===== src/rtl/pipelined_addsub_if.sv =====
// Operand/result handshake bundle for pipelined_addsub.
// The master drives operands and consumes results; the slave is the adder.
interface pipelined_addsub_if #(
  parameter int WIDTH = 8
);
  logic [WIDTH-1:0] i1;
  logic [WIDTH-1:0] i2;
  logic             sub;
  logic             in_valid;
  logic             in_ready;
  logic [WIDTH-1:0] out;
  logic             carry_out;
  logic             overflow;
  logic             out_valid;
  logic             out_ready;

  modport master (
    output i1, i2, sub, in_valid, out_ready,
    input  in_ready, out, carry_out, overflow, out_valid
  );

  modport slave (
    input  i1, i2, sub, in_valid, out_ready,
    output in_ready, out, carry_out, overflow, out_valid
  );
endinterface


===== src/rtl/pipelined_addsub.sv =====
// Pipelined WIDTH-bit adder/subtractor, carry chain cut into STAGES equal chunks.
// Define PIPELINED_ADDSUB_SAT_EN to saturate the result on signed overflow.
module pipelined_addsub #(
  parameter int WIDTH  = 8,
  parameter int STAGES = 2
) (
  input  logic              clk,
  input  logic              rst,
  pipelined_addsub_if.slave bus
);
  localparam int CHUNK = (STAGES > 0) ? WIDTH / STAGES : 1;

  if (WIDTH < 1 || STAGES < 1 || STAGES > WIDTH || (WIDTH % STAGES) != 0) begin : g_bad_param
    $error("pipelined_addsub: illegal WIDTH/STAGES combination");
  end

  logic             adv;
  logic [WIDTH-1:0] b_in;

  // The whole pipe advances together whenever the output slot can be refilled.
  assign adv          = !bus.out_valid || bus.out_ready;
  assign bus.in_ready = adv;
  assign b_in         = bus.i2 ^ {WIDTH{bus.sub}};

  genvar gi;
  for (gi = 0; gi < STAGES; gi++) begin : g_stage
    localparam int SRC_W  = WIDTH - gi * CHUNK;
    localparam int DONE_W = (gi + 1) * CHUNK;
    localparam int REM_W  = SRC_W - CHUNK;

    logic              valid_reg;
    logic              carry_reg;
    logic              a_msb_reg;
    logic              b_msb_reg;
    logic [DONE_W-1:0] res_reg;

    logic              src_valid;
    logic              src_carry;
    logic              src_a_msb;
    logic              src_b_msb;
    logic [SRC_W-1:0]  src_a;
    logic [SRC_W-1:0]  src_b;
    logic [DONE_W-1:0] res_next;
    logic [CHUNK:0]    chunk_sum;

    // Low CHUNK bits of the still-unprocessed operands are this stage's slice.
    assign chunk_sum = {1'b0, src_a[CHUNK-1:0]} + {1'b0, src_b[CHUNK-1:0]}
                     + {{CHUNK{1'b0}}, src_carry};

    if (gi == 0) begin : g_src
      assign src_valid = bus.in_valid;
      assign src_carry = bus.sub;
      assign src_a_msb = bus.i1[WIDTH-1];
      assign src_b_msb = b_in[WIDTH-1];
      assign src_a     = bus.i1;
      assign src_b     = b_in;
      assign res_next  = chunk_sum[CHUNK-1:0];
    end else begin : g_src
      assign src_valid = g_stage[gi-1].valid_reg;
      assign src_carry = g_stage[gi-1].carry_reg;
      assign src_a_msb = g_stage[gi-1].a_msb_reg;
      assign src_b_msb = g_stage[gi-1].b_msb_reg;
      assign src_a     = g_stage[gi-1].g_rem.a_rem_reg;
      assign src_b     = g_stage[gi-1].g_rem.b_rem_reg;
      assign res_next  = {chunk_sum[CHUNK-1:0], g_stage[gi-1].res_reg};
    end

    always_ff @(posedge clk) begin
      if (rst) begin
        valid_reg <= 1'b0;
        carry_reg <= 1'b0;
        a_msb_reg <= 1'b0;
        b_msb_reg <= 1'b0;
        res_reg   <= '0;
      end else if (adv) begin
        valid_reg <= src_valid;
        if (src_valid) begin
          carry_reg <= chunk_sum[CHUNK];
          a_msb_reg <= src_a_msb;
          b_msb_reg <= src_b_msb;
          res_reg   <= res_next;
        end
      end
    end

    // Operand bits above this chunk ride along until their own stage.
    if (REM_W > 0) begin : g_rem
      logic [REM_W-1:0] a_rem_reg;
      logic [REM_W-1:0] b_rem_reg;

      always_ff @(posedge clk) begin
        if (rst) begin
          a_rem_reg <= '0;
          b_rem_reg <= '0;
        end else if (adv && src_valid) begin
          a_rem_reg <= src_a[SRC_W-1:CHUNK];
          b_rem_reg <= src_b[SRC_W-1:CHUNK];
        end
      end
    end
  end

  logic [WIDTH-1:0] res;
  logic             a_msb;
  logic             ovf;

  assign res   = g_stage[STAGES-1].res_reg;
  assign a_msb = g_stage[STAGES-1].a_msb_reg;
  // Same-signed operands producing a result of the other sign.
  assign ovf   = (a_msb == g_stage[STAGES-1].b_msb_reg) && (res[WIDTH-1] != a_msb);

  assign bus.out_valid = g_stage[STAGES-1].valid_reg;
  assign bus.carry_out = g_stage[STAGES-1].carry_reg;
  assign bus.overflow  = ovf;

`ifdef PIPELINED_ADDSUB_SAT_EN
  localparam logic [WIDTH-1:0] MSB_ONLY = WIDTH'(1) << (WIDTH - 1);
  // Positive overflow clamps to 0111.., negative to 1000..
  assign bus.out = ovf ? ({WIDTH{~a_msb}} ^ MSB_ONLY) : res;
`else
  assign bus.out = res;
`endif
endmodule


===== src/flat_wrapper.sv =====
// flat-port wrapper written by rule: the top's interface ports become plain ports
module pipelined_addsub_flat 
#(
  parameter int WIDTH  = 8,
  parameter int STAGES = 2
)
  (clk, rst, bus_i1, bus_i2, bus_sub, bus_in_valid, bus_out_ready, bus_in_ready, bus_out, bus_carry_out, bus_overflow, bus_out_valid);
  pipelined_addsub_if #(.WIDTH(WIDTH)) bus_i ();
  input  logic clk;
  input  logic rst;
  input wire logic [$bits(bus_i.i1)-1:0] bus_i1;
  input wire logic [$bits(bus_i.i2)-1:0] bus_i2;
  input wire logic [$bits(bus_i.sub)-1:0] bus_sub;
  input wire logic [$bits(bus_i.in_valid)-1:0] bus_in_valid;
  input wire logic [$bits(bus_i.out_ready)-1:0] bus_out_ready;
  output wire logic [$bits(bus_i.in_ready)-1:0] bus_in_ready;
  output wire logic [$bits(bus_i.out)-1:0] bus_out;
  output wire logic [$bits(bus_i.carry_out)-1:0] bus_carry_out;
  output wire logic [$bits(bus_i.overflow)-1:0] bus_overflow;
  output wire logic [$bits(bus_i.out_valid)-1:0] bus_out_valid;
  assign bus_i.i1 = bus_i1;
  assign bus_i.i2 = bus_i2;
  assign bus_i.sub = bus_sub;
  assign bus_i.in_valid = bus_in_valid;
  assign bus_i.out_ready = bus_out_ready;
  assign bus_in_ready = bus_i.in_ready;
  assign bus_out = bus_i.out;
  assign bus_carry_out = bus_i.carry_out;
  assign bus_overflow = bus_i.overflow;
  assign bus_out_valid = bus_i.out_valid;
  pipelined_addsub #(.WIDTH(WIDTH), .STAGES(STAGES)) u_core (.clk(clk), .rst(rst), .bus(bus_i));
endmodule

===== config.mk =====
export PLATFORM = asap7
export DESIGN_NAME = pipelined_addsub_flat
export DESIGN_NICKNAME = d
export VERILOG_FILES = /design/src/rtl/pipelined_addsub_if.sv /design/src/rtl/pipelined_addsub.sv /design/src/flat_wrapper.sv
export SDC_FILE = /design/constraint.sdc
export NUM_CORES = 1
export LEC_CHECK = 0
export BUFFER_PORTS_ARGS = -buffer_cell BUFx2_ASAP7_75t_R
export CORE_MARGIN = 2
export CORE_UTILIZATION = 55
export CORNER = TC
export CTS_CLUSTER_SIZE = 8
export DETAILED_ROUTE_END_ITERATION = 7
export PLACE_DENSITY = 0.88
export SYNTH_ARGS = -nofsm -noshare
export SYNTH_HDL_FRONTEND = slang
export SYNTH_SLANG_ARGS = --single-unit

===== constraint.sdc =====
# times in ps, capacitances in fF
create_clock -name clk -period 378 [get_ports clk]
set_clock_uncertainty 20 [all_clocks]
set_input_delay 18.9 -clock clk [delete_from_list [all_inputs] [get_ports clk]]
set_output_delay 18.9 -clock clk [all_outputs]
set_load 2 [all_outputs]

==> summary.txt, run 1 <==
Critical path
  – Worst R2R Start: u_core.g_stage[0].g_rem.a_rem_reg[0]$_SDFFE_PP0P_
  – Worst Path Arrival: 337 ps
  – R2R Setup Slk: 63 ps
  – CP Launch Type: flop
  – Reg2reg end: u_core.bus.out[7]$_SDFFE_PP0P_
  – Crit path from: u_core.g_stage[0].g_rem.a_rem_reg[0]$_SDFFE_PP0P_
  – CP Data Required Time: 400 ps
  – Setup crit end kind: flop
  – Critical path peak fanout: 2
  – FF-to-FF path depth: 8
  – Setup Crit Path Kind: flop to flop
  – Worst Setup EP: u_core.bus.out[7]$_SDFFE_PP0P_

Cells and area
  – Filler Cells Inserted: 162
  – Most common cell after layout, fill and taps aside: BUFx2
  – Final design area excluding fillers: 24.84 µm²
  – Antenna diode count: 0
  – Area grow syn2layout: 23.30%
  – Max reg flops: 8
  – Layout cell share with drive strength beyond 1: 52.76%
  – Nets: 225
  – Most frequent cells in the layout: 54 x BUFx2, 26 x DFFHQNx1, 25 x INVx1

Power and ir drop
  – Power Total: 0.0001858 W
  – Pwr Density: 7478 mW/mm²
  – Max IR drop VDD: 2.458 mV
  – Leak: 19.56 nW

Job
  – Max-cap violations: 0

Drt
  – WL/cell: 1.485 µm
  – Drt initial violations: 32
  – DRC Markers: 0
  – Via count: 1416
  – First-pass DRT Iterations: 2
  – M4 wire len: 32 µm
  – M3 wire length: 173 µm
  – ANT nets after route: 0
  – M2 WL: 136 µm
  – WL final: 358 µm
  – DR vias/cell: 5.876

Synthesis
  – Netlist Area Pre-Place: 20.15 µm²
  – Part of the Yosys area used for sequential elements: 37.63%
  – Largest cells by area after synthesis: DFFHQNx1 38%, OA211x2 14%, NAND2x1 7.4%
  – Synth Area per Inst: 0.1334 µm²
  – Syn Nets: 176
  – Synth area leader: DFFHQNx1
  – Post-synth top area share: 37.63%
  – YS warnings: 1
  – Seq cells post-synth: 26
  – Yosys cell types: 26
  – Mapped Cells: 151

STA
  – Worst slew pin tran: 141.1 ps
  – Final period util: 83.27%
  – Slew margin rel.: 55.90%
  – Final Hold Viols: 0
  – Hold WS: 5.618 ps
  – Min cycle time layout: 314.8 ps
  – Max Freq: 3177 MHz
  – Setup_tns: 0 ps
  – Setup repair after global routing missed its margin: no
  – Setup-failing EPs final: 0
  – Slew Limit Fails: 0

Global route
  – Global-route usage over all layers: 4.475%
  – Vias in the first global route: 1335
  – M2 Use GR: 8.669%
  – M4 Usage GRT: 1.984%
  – Pin count of the biggest net entering global routing: 25
  – GRT Residual Overflow: 0
  – M3 usage: 9.063%
  – First-pass GRT wire length: 590 µm
  – Busiest layer in global routing: M3

Hold path
  – Hold path cells: 3
  – Min-delay worst type: primary input to flop

Clock tree
  – Post-CTS setup repair buffer count: 0
  – Max Root-Sink Buffers: 2
  – H-tree levels: 1
  – CTS root buf: BUFx2
  – Worst-skew pair later-pin latency: 51 ps
  – CTS buffer count: 3
  – CTS sink cnt: 26
  – Clock transition at path regs: 42 ps
  – PostCTS Resize Cnt: 0
  – CTS tree: built
  – CTS Hold Bufs: 18

Floorplan
  – Full die area: 101.0 µm²
  – Initial Utilization: 59.29%
  – Core Footprint: 33.99 µm²
  – Die Ht: 10.05 µm
  – Rows: 21
  – Die width: 10.05 µm
  – I/O pin cnt: 33

Placement
  – DP Wirelength: 275.8 µm
  – Buffers on Ports: 32
  – Final Wtd Congestion: 0.4828
  – Post-DP Area: 23.12 µm²

Run status
  – Outcome: completed
[how the worst min path moves through the flow]
stage                 start  slack [ps]                                                 to
2_1_floorplan           rst          -6                  u_core.bus.out_valid$_SDFFE_PP0P_
3_3_place_gp            rst          15                  u_core.bus.out_valid$_SDFFE_PP0P_
3_5_place_dp            rst          15                  u_core.bus.out_valid$_SDFFE_PP0P_
4_1_cts           bus_i2[0]         0.1          u_core.g_stage[0].res_reg[0]$_SDFFE_PP0P_
5_1_grt        bus_in_valid           4  u_core.g_stage[0].g_rem.a_rem_reg[3]$_SDFFE_PP0P_
6_report       bus_in_valid           6  u_core.g_stage[0].g_rem.b_rem_reg[0]$_SDFFE_PP0P_
[routing by layer]
layer  up-vias  share of wire, %
M1         588                 -
M2         739                38
M3          75                48
M4          14               8.9
M5           0               4.5
M6           0                 0
M7           -                 0
[power by group]
part / internal [W] / switching [W]
registers: 0.0000894 / 0.00000455
clock network: 0.0000130 / 0.0000233
logic: 0.0000311 / 0.0000244
[Yosys cell counts]
cell type / instances
BUFx6f: 1
XNOR2x2: 4
AO221x1: 1
INVx1: 25
AO22x2: 1
FAx1: 4
NAND2x2: 1
NOR2x1: 2
NOR2x2: 1
OA211x2: 24
NAND2x1: 17
INVx2: 1
DFFHQNx1: 26
AND2x2: 2
OR3x1: 7
AO221x2: 2
XOR2x2: 9
AO21x1: 9
OA21x2: 1
AOI21x1: 1
MAJx2: 2
AND4x1: 1
BUFx2: 6
XNOR2x1: 1
OA22x2: 1
OR2x2: 1
[cell type report]
cell class	count	area [µm²]	share of cell area, %
Clock buffer	4	0.3353	1.350
Inverter	26	1.152	4.636
Multi-Input combinational cell	92	10.83	43.60
Sequential cell	26	7.582	30.52
Tap cell	42	1.225	4.930
Timing Repair Buffer	51	3.718	14.96
[cells by family after synthesis]
logic type                 synth area share [%]
xor gates and xnor gates                  11.22
DFF                                       37.63
adders and majority gates                 5.355
AOI/OAI and AO/OA                         22.65
buffers and inverters                     8.611
and+or+nand+nor                           14.54
[critical path: stages (launching register included)]
cell and delay (ps):
DFFHQNx1 56, INVx1 20, FAx1 35, MAJx2 37
MAJx2 27, INVx1 12, FAx1 49, NAND2x1 20
OA211x2 30
[through the flow]
stage	util, %	std cells	setup WS, ps
4_1_cts	72.89	240	63.53
3_3_place_gp	68.04	218	73.35
3_5_place_dp	68.04	218	63.32
5_1_grt	73.10	241	52.15
2_1_floorplan	-	151	78.01
6_report	73.10	241	63.23
Note: power is estimated with default switching activity, not from simulation.
==> run 2: changes to the inputs <==
--- a/config.mk
+++ b/config.mk
@@ -5,6 +5,7 @@
 export SDC_FILE = /design/constraint.sdc
 export NUM_CORES = 1
 export LEC_CHECK = 0
+export ABC_AREA = 1
 export BUFFER_PORTS_ARGS = -buffer_cell BUFx2_ASAP7_75t_R
 export CORE_MARGIN = 2
 export CORE_UTILIZATION = 55
==> constraint.sdc (replaced) <==
# times in ps, capacitances in fF
create_clock -name clk -period 310 [get_ports clk]
set_clock_uncertainty 20 [all_clocks]
set_input_delay 15.5 -clock clk [delete_from_list [all_inputs] [get_ports clk]]
set_output_delay 15.5 -clock clk [all_outputs]
set_load 2 [all_outputs]
==> summary.txt, run 2 <==
Run status
  – Outcome: completed (unchanged)

Clock tree
  – H-tree levels: 1 (unchanged)
  – Post-CTS setup repair buffer count: 0 (unchanged)
  – CTS buffer count: 3 (unchanged)
  – CTS tree: built (unchanged)
  – CTS sink cnt: 26 (unchanged)
  – CTS root buf: BUFx2 (unchanged)
  – Clock transition at path regs: 40 ps (was 42 ps)
  – Max Root-Sink Buffers: 2 (unchanged)
  – Worst-skew pair later-pin latency: 49 ps (was 51 ps)
  – PostCTS Resize Cnt: 0 (unchanged)

Floorplan
  – Initial Utilization: 57.10% (was 59.29%)
  – Full die area: 102.2 µm² (was 101.0 µm²)
  – Core Footprint: 35.93 µm² (was 33.99 µm²)
  – I/O pin cnt: 33 (unchanged)
  – Rows: 22 (was 21)
  – Die width: 10.11 µm (was 10.05 µm)
  – Die Ht: 10.11 µm (was 10.05 µm)

Synthesis
  – Xor/xnor share of the synthesized area: 10.23% (was 11.22%)
  – Largest cells by area after synthesis: DFFHQNx1 37%, OA21x2 9.0%, XOR2x2 7.8% (was DFFHQNx1 38%, OA211x2 14%, NAND2x1 7.4%)
  – Syn Nets: 183 (was 176)
  – Netlist Area Pre-Place: 20.51 µm² (was 20.15 µm²)
  – Part of the Yosys area used for sequential elements: 36.96% (was 37.63%)
  – Yosys cell types: 24 (was 26)
  – YS warnings: 1 (unchanged)
  – Compound-gate portion of the synthesized area: 26.01% (was 22.65%)
  – Most frequent cell after synthesis: INVx1 (was DFFHQNx1)
  – Async set-reset flop share out of synthesis: 0% (unchanged)
  – Synth Area per Inst: 0.1298 µm² (was 0.1334 µm²)
  – Adder-cell area share of the yosys netlist: 3.980% (was 5.355%)
  – Synth area leader: DFFHQNx1 (unchanged)
  – Post-synth top area share: 36.96% (was 37.63%)
  – Seq cells post-synth: 26 (unchanged)
  – Mapped Cells: 158 (was 151)
  – Ys flop type: DFFHQNx1 (unchanged)
  – Largest family of logic cells by synthesized area: compound AO/OA/AOI/OAI gates (unchanged)
  – Top cells by count, synth: 27 x INVx1, 26 x DFFHQNx1, 18 x OA21x2 (was 26 x DFFHQNx1, 25 x INVx1, 24 x OA211x2)
  – Simple-gate area share of the yosys netlist: 13.22% (was 14.54%)

Critical path
  – CP bufs+invs: 1 (was 2)
  – Setup Crit Path Kind: flop to flop (unchanged)
  – Critical-path top delay cell: DFFHQNx1 (unchanged)
  – Critical path peak fanout: 3 (was 2)
  – Worst Path Arrival: 318 ps (was 337 ps)
  – Crit-path cells: INVx1 > FAx1 > OAI22x1 > OA22x2 > FAx1 > NAND2x1 > OA211x2 (was INVx1 > FAx1 > MAJx2 > MAJx2 > INVx1 > FAx1 > NAND2x1 > OA211x2)
  – Setup crit end kind: flop (unchanged)
  – CP Data Required Time: 330 ps (was 400 ps)
  – Crit path max-delay family: adder cells (unchanged)
  – Most frequent CP cell: FAx1
  – CP max stage delay: 57 ps (was 56 ps)
  – CP Launch Type: flop (unchanged)

Cells and area
  – Nets: 237 (was 225)
  – Antenna diode count: 0 (unchanged)
  – Most frequent cells in the layout: 57 x BUFx2, 27 x INVx1, 26 x DFFHQNx1 (was 54 x BUFx2, 26 x DFFHQNx1, 25 x INVx1)
  – Most common cell after layout, fill and taps aside: BUFx2 (unchanged)
  – Max reg flops: 8 (unchanged)
  – Layout cell share with drive strength beyond 1: 54.29% (was 52.76%)
  – Filler Cells Inserted: 190 (was 162)
  – Final core utilization: 71.02% (was 73.10%)
  – Area grow syn2layout: 24.38% (was 23.30%)

Power and ir drop
  – Pint: 0.0001573 W (was 0.0001335 W)
  – Comb pwr share: 32.4% (was 29.9%)
  – Leak: 20.59 nW (was 19.56 nW)
  – Max IR drop VDD: 2.578 mV (was 2.458 mV)
  – Switching part of the total: 29.31% (was 28.13%)
  – Reg power frac: 51.2% (was 50.6%)
  – Clock group share of total power: 16.4% (was 19.6%)
  – P_sw: 0.00006524 W (was 0.00005226 W)
  – Pwr Density: 8724 mW/mm² (was 7478 mW/mm²)

STA
  – Setup repair after global routing missed its margin: no (unchanged)
  – Setup-failing EPs final: 0 (unchanged)
  – Hold WS: 1.295 ps (was 5.618 ps)
  – Final Hold Viols: 0 (unchanged)
  – Min cycle time layout: 297.5 ps (was 314.8 ps)
  – Final period util: 95.97% (was 83.27%)
  – Max Freq: 3361 MHz (was 3177 MHz)
  – Slew Limit Fails: 0 (unchanged)
  – Worst slew pin tran: 117.4 ps (was 141.1 ps)
  – Setup_tns: 0 ps (unchanged)
  – Slew margin rel.: 63.33% (was 55.90%)

Drt
  – M2 WL: 129 µm (was 136 µm)
  – M3 wire length: 156 µm (was 173 µm)
  – M4 wire len: 28 µm (was 32 µm)
  – DRC Markers: 0 (unchanged)
  – Via count: 1387 (was 1416)
  – WL/cell: 1.339 µm (was 1.485 µm)
  – First-pass DRT Iterations: 2 (unchanged)
  – WL final: 340 µm (was 358 µm)
  – Drt initial violations: 15 (was 32)
  – DR vias/cell: 5.461 (was 5.876)
  – ANT nets after route: 0 (unchanged)

Global route
  – Vias in the first global route: 1392 (was 1335)
  – GRT Residual Overflow: 0 (unchanged)
  – Pin count of the biggest net entering global routing: 22 (was 25)
  – Global-route usage over all layers: 4.379% (was 4.475%)
  – First-pass GRT wire length: 589 µm (was 590 µm)

Placement
  – DP Wirelength: 272.7 µm (was 275.8 µm)
  – Final Wtd Congestion: 0.5078 (was 0.4828)
  – Buffers on Ports: 32 (unchanged)

Hold path
  – Min-delay worst type: primary input to flop (unchanged)

Job
  – Max-cap violations: 0 (unchanged)
==> run 2: changes by cell type in the layout (fill, tap and decap cells not counted), moves of 3 or more <==
cell,previous run,this run
OA211x2,24,12
BUFx2,54,57
OA21x2,1,18
NOR2x1,2,5
AO21x1,9,6
AND2x2,2,5
NAND2x1,17,14
OAI21x1,0,3
OR3x1,7,1
AOI21x1,1,8
==> run 2: worst paths after layout <==
check	startpoint	to	slack (ps)	depth (start not counted)
worst max-delay path	u_core.g_stage[0].g_rem.a_rem_reg[0]$_SDFFE_PP0P_	u_core.bus.out[7]$_SDFFE_PP0P_	13	7
worst min-delay path	bus_i1[2]	u_core.g_stage[0].res_reg[2]$_SDFFE_PP0P_	1	4
worst max register to register	u_core.g_stage[0].g_rem.a_rem_reg[0]$_SDFFE_PP0P_	u_core.bus.out[7]$_SDFFE_PP0P_	13	7
worst min register to register	u_core.g_stage[0].res_reg[0]$_SDFFE_PP0P_	u_core.g_stage[0].res_reg[0]$_SDFFE_PP0P_	33	1
==> run 2: area by class of cell <==
cell class,instances,area (µm²),area share (%)
inverters,30,1.356,5.314
well taps,44,1.283,5.029
multi-input cells,95,10.96,42.97
flip-flops and latches,26,7.582,29.71
repair buffers,56,4.112,16.11
clock buffers,3,0.2187,0.8571
==> run 2: repair_timing <==
item / CTS / global route
endpoints found under the setup margin: 0 / 0
hold endpoints to repair: 11 / 1
hold buffers: 21 / 1
==> run 2: metal layers <==
metal	share of wire, %	track usage [%]
M3	46	8.988
M2	38	8.239
M6	0	0
M4	8.2	1.610
M7	0	0
M5	7.4	2.529
==> run 2: per-stage QoR <==
step | instances | total power, W | instance area, µm² | setup WS (ps)
2_1_floorplan | 158 | 0.0001728 | 20.51 | 22.23
3_3_place_gp | 229 | 0.0001842 | 23.69 | 26.19
3_5_place_dp | 229 | 0.0001855 | 23.69 | 14.39
4_1_cts | 253 | 0.0002232 | 25.44 | 13.65
5_1_grt | 254 | 0.0002302 | 25.52 | 1.424
6_report | 254 | 0.0002226 | 25.52 | 12.50
==> run 2: worst reg2reg max path, delay by kind of cell, from the launching register on <==
| kind | cells | stage delay [ps] |
|---|---|---|
| and+or+nand+nor | 1 | 20 |
| DFF | 1 | 57 |
| AOI/OAI and AO/OA | 3 | 81 |
| buffers and inverters | 1 | 17 |
| adders and majority gates | 2 | 94 |
==> run 2: cells by family (layout without fill, tap and decap cells) <==
| logic type | Yosys count | count (layout) |
|---|---|---|
| xor gates and xnor gates | 13 | 13 |
| buffers and inverters | 37 | 89 |
| DFF | 26 | 26 |
| AOI/OAI and AO/OA | 49 | 49 |
| adders and majority gates | 4 | 4 |
| and+or+nand+nor | 29 | 29 |
==> run 2: power groups by stage <==
stage          Clock [W]  Sequential [W]  Combinational, W
6_report       0.0000365        0.000114         0.0000721
3_3_place_gp           0        0.000118         0.0000660
2_1_floorplan          0        0.000118         0.0000549
5_1_grt        0.0000394        0.000114         0.0000763
4_1_cts        0.0000369        0.000114         0.0000722
3_5_place_dp           0        0.000118         0.0000671
==> run 3: changes to the inputs <==
--- a/config.mk
+++ b/config.mk
@@ -12,7 +12,7 @@
 export CORNER = TC
 export CTS_CLUSTER_SIZE = 8
 export DETAILED_ROUTE_END_ITERATION = 7
-export PLACE_DENSITY = 0.88
+export PLACE_DENSITY = 0.81
 export SYNTH_ARGS = -nofsm -noshare
 export SYNTH_HDL_FRONTEND = slang
 export SYNTH_SLANG_ARGS = --single-unit
==> summary.txt, run 3 (synthesis results as in run 2) <==
Clock tree
  – CTS root buf: BUFx2 (unchanged)
  – Clock transition at path regs: 41 ps (was 40 ps)
  – Post-CTS setup repair buffer count: 0 (unchanged)
  – H-tree levels: 1 (unchanged)
  – CTS buffer count: 3 (unchanged)
  – CTS sink cnt: 26 (unchanged)
  – CTS tree: built (unchanged)
  – Worst-skew pair later-pin latency: 50 ps (was 49 ps)
  – Max Root-Sink Buffers: 2 (unchanged)

Cells and area
  – Most frequent cells in the layout: 63 x BUFx2, 27 x INVx1, 26 x DFFHQNx1 (was 57 x BUFx2, 27 x INVx1, 26 x DFFHQNx1)
  – Area grow syn2layout: 27.08% (was 24.38%)
  – Antenna diode count: 0 (unchanged)
  – Final design area excluding fillers: 26.07 µm² (was 25.52 µm²)
  – Layout cell share with drive strength beyond 1: 55.76% (was 54.29%)
  – Most common cell after layout, fill and taps aside: BUFx2 (unchanged)
  – Max reg flops: 8 (unchanged)
  – Nets: 243 (was 237)

Global route
  – Vias in the first global route: 1373 (was 1392)
  – First-pass GRT wire length: 576 µm (was 589 µm)
  – Pin count of the biggest net entering global routing: 22 (unchanged)
  – GRT Residual Overflow: 0 (unchanged)
  – Global-route usage over all layers: 4.268% (was 4.379%)

Power and ir drop
  – Power Total: 0.0002321 W (was 0.0002226 W)
  – Leak: 21.12 nW (was 20.59 nW)
  – Max IR drop VDD: 2.907 mV (was 2.578 mV)
  – Pwr Density: 8903 mW/mm² (was 8724 mW/mm²)

STA
  – Min cycle time layout: 297.3 ps (was 297.5 ps)
  – Slew margin rel.: 62.96% (was 63.33%)
  – Slew Limit Fails: 0 (unchanged)
  – Max Freq: 3363 MHz (was 3361 MHz)
  – Final Hold Viols: 0 (unchanged)
  – Worst slew pin tran: 118.5 ps (was 117.4 ps)
  – Setup-failing EPs final: 0 (unchanged)
  – Final period util: 95.92% (was 95.97%)
  – Setup repair after global routing missed its margin: no (unchanged)
  – Setup_tns: 0 ps (unchanged)

Floorplan
  – Die Ht: 10.11 µm (unchanged)
  – Initial Utilization: 57.10% (unchanged)
  – Die width: 10.11 µm (unchanged)
  – Core Footprint: 35.93 µm² (unchanged)
  – Rows: 22 (unchanged)
  – I/O pin cnt: 33 (unchanged)
  – Full die area: 102.2 µm² (unchanged)

Critical path
  – Setup crit end kind: flop (unchanged)
  – Most frequent CP cell: FAx1 (unchanged)
  – Setup Crit Path Kind: flop to flop (unchanged)
  – CP bufs+invs: 1 (unchanged)
  – CP Data Required Time: 329 ps (was 330 ps)
  – CP max stage delay: 57 ps (about the same)
  – Crit-path cells: INVx1 > FAx1 > OAI22x1 > OA22x2 > FAx1 > NAND2x1 > OA211x2 (unchanged)
  – Critical path peak fanout: 3 (unchanged)
  – Crit path max-delay family: adder cells (unchanged)
  – Critical-path top delay cell: DFFHQNx1 (unchanged)
  – CP Launch Type: flop (unchanged)
  – Worst Path Arrival: 316 ps (was 318 ps)

Drt
  – Via count: 1421 (was 1387)
  – WL final: 339 µm (was 340 µm)
  – WL/cell: 1.299 µm (was 1.339 µm)
  – ANT nets after route: 0 (unchanged)
  – Drt initial violations: 39 (was 15)
  – First-pass DRT Iterations: 6 (was 2)
  – DRC Markers: 0 (unchanged)
  – DR vias/cell: 5.444 (was 5.461)

Hold path
  – Min-delay worst type: primary input to flop (unchanged)

Job
  – Max-cap violations: 0 (unchanged)

Placement
  – Final Wtd Congestion: 0.4984 (was 0.5078)
  – Post-DP Area: 23.69 µm² (unchanged)
  – Buffers on Ports: 32 (unchanged)
  – DP Wirelength: 274.5 µm (was 272.7 µm)

Run status
  – Outcome: completed (unchanged)
[run 3: power breakdown]
group	internal, W	switching (W)
combinational	0.0000399	0.0000339
clock	0.0000159	0.0000286
sequential	0.000109	0.00000527
[run 3: path summary, 6_finish.rpt]
check,from,to,slack (ps),cells past startpoint
worst max-delay path,u_core.g_stage[0].g_rem.a_rem_reg[0]$_SDFFE_PP0P_,u_core.bus.out[7]$_SDFFE_PP0P_,13,7
worst min-delay path,bus_i1[0],u_core.g_stage[0].res_reg[0]$_SDFFE_PP0P_,1,5
worst max register to register,u_core.g_stage[0].g_rem.a_rem_reg[0]$_SDFFE_PP0P_,u_core.bus.out[7]$_SDFFE_PP0P_,13,7
worst min register to register,u_core.g_stage[0].res_reg[1]$_SDFFE_PP0P_,u_core.g_stage[0].res_reg[1]$_SDFFE_PP0P_,33,1
[run 3: repair_timing]
item / in CTS / in global routing
resized for setup: 0 / 0
hold endpoints to repair: 15 / 1
hold buffers: 27 / 1
[run 3: layout make-up]
cell class	instances	area, µm²
clock buffers	4	0.3353
fillers	195	9.856
inverters	30	1.356
multi-input cells	95	10.96
flip-flops and latches	26	7.582
well taps	44	1.283
repair buffers	62	4.549
[run 3: through the flow]
| step | setup WS [ps] | hold WS [ps] | utilization (%) | std cells |
|---|---|---|---|---|
| finish | 12.66 | 1.320 | 72.56 | 261 |
| global route | 3.034 | 0.4215 | 72.56 | 261 |
| CTS | 10.48 | 0.1036 | 72.36 | 260 |
| detailed placement | 13.40 | 22.95 | 65.95 | 229 |
| global placement | 25.63 | 22.90 | 65.95 | 229 |
| floorplan | 22.23 | 4.466 | - | 158 |
[run 3: layer usage]
layer	share of wire (%)	track usage, %	wire (µm)	vias up
M4	12	1.812	42	17
M2	35	8.502	120	715
M6	0	0	0	0
M7	0	0	0	-
M3	46	8.129	155	79
M1	-	-	-	610
M5	6.2	2.529	21	0
[run 3: worst reg2reg max path, stage by stage (launching register included)]
cell and delay [ps]:
DFFHQNx1 57, INVx1 17, FAx1 44, OAI22x1 21, OA22x2 30, FAx1 49
NAND2x1 21, OA211x2 28
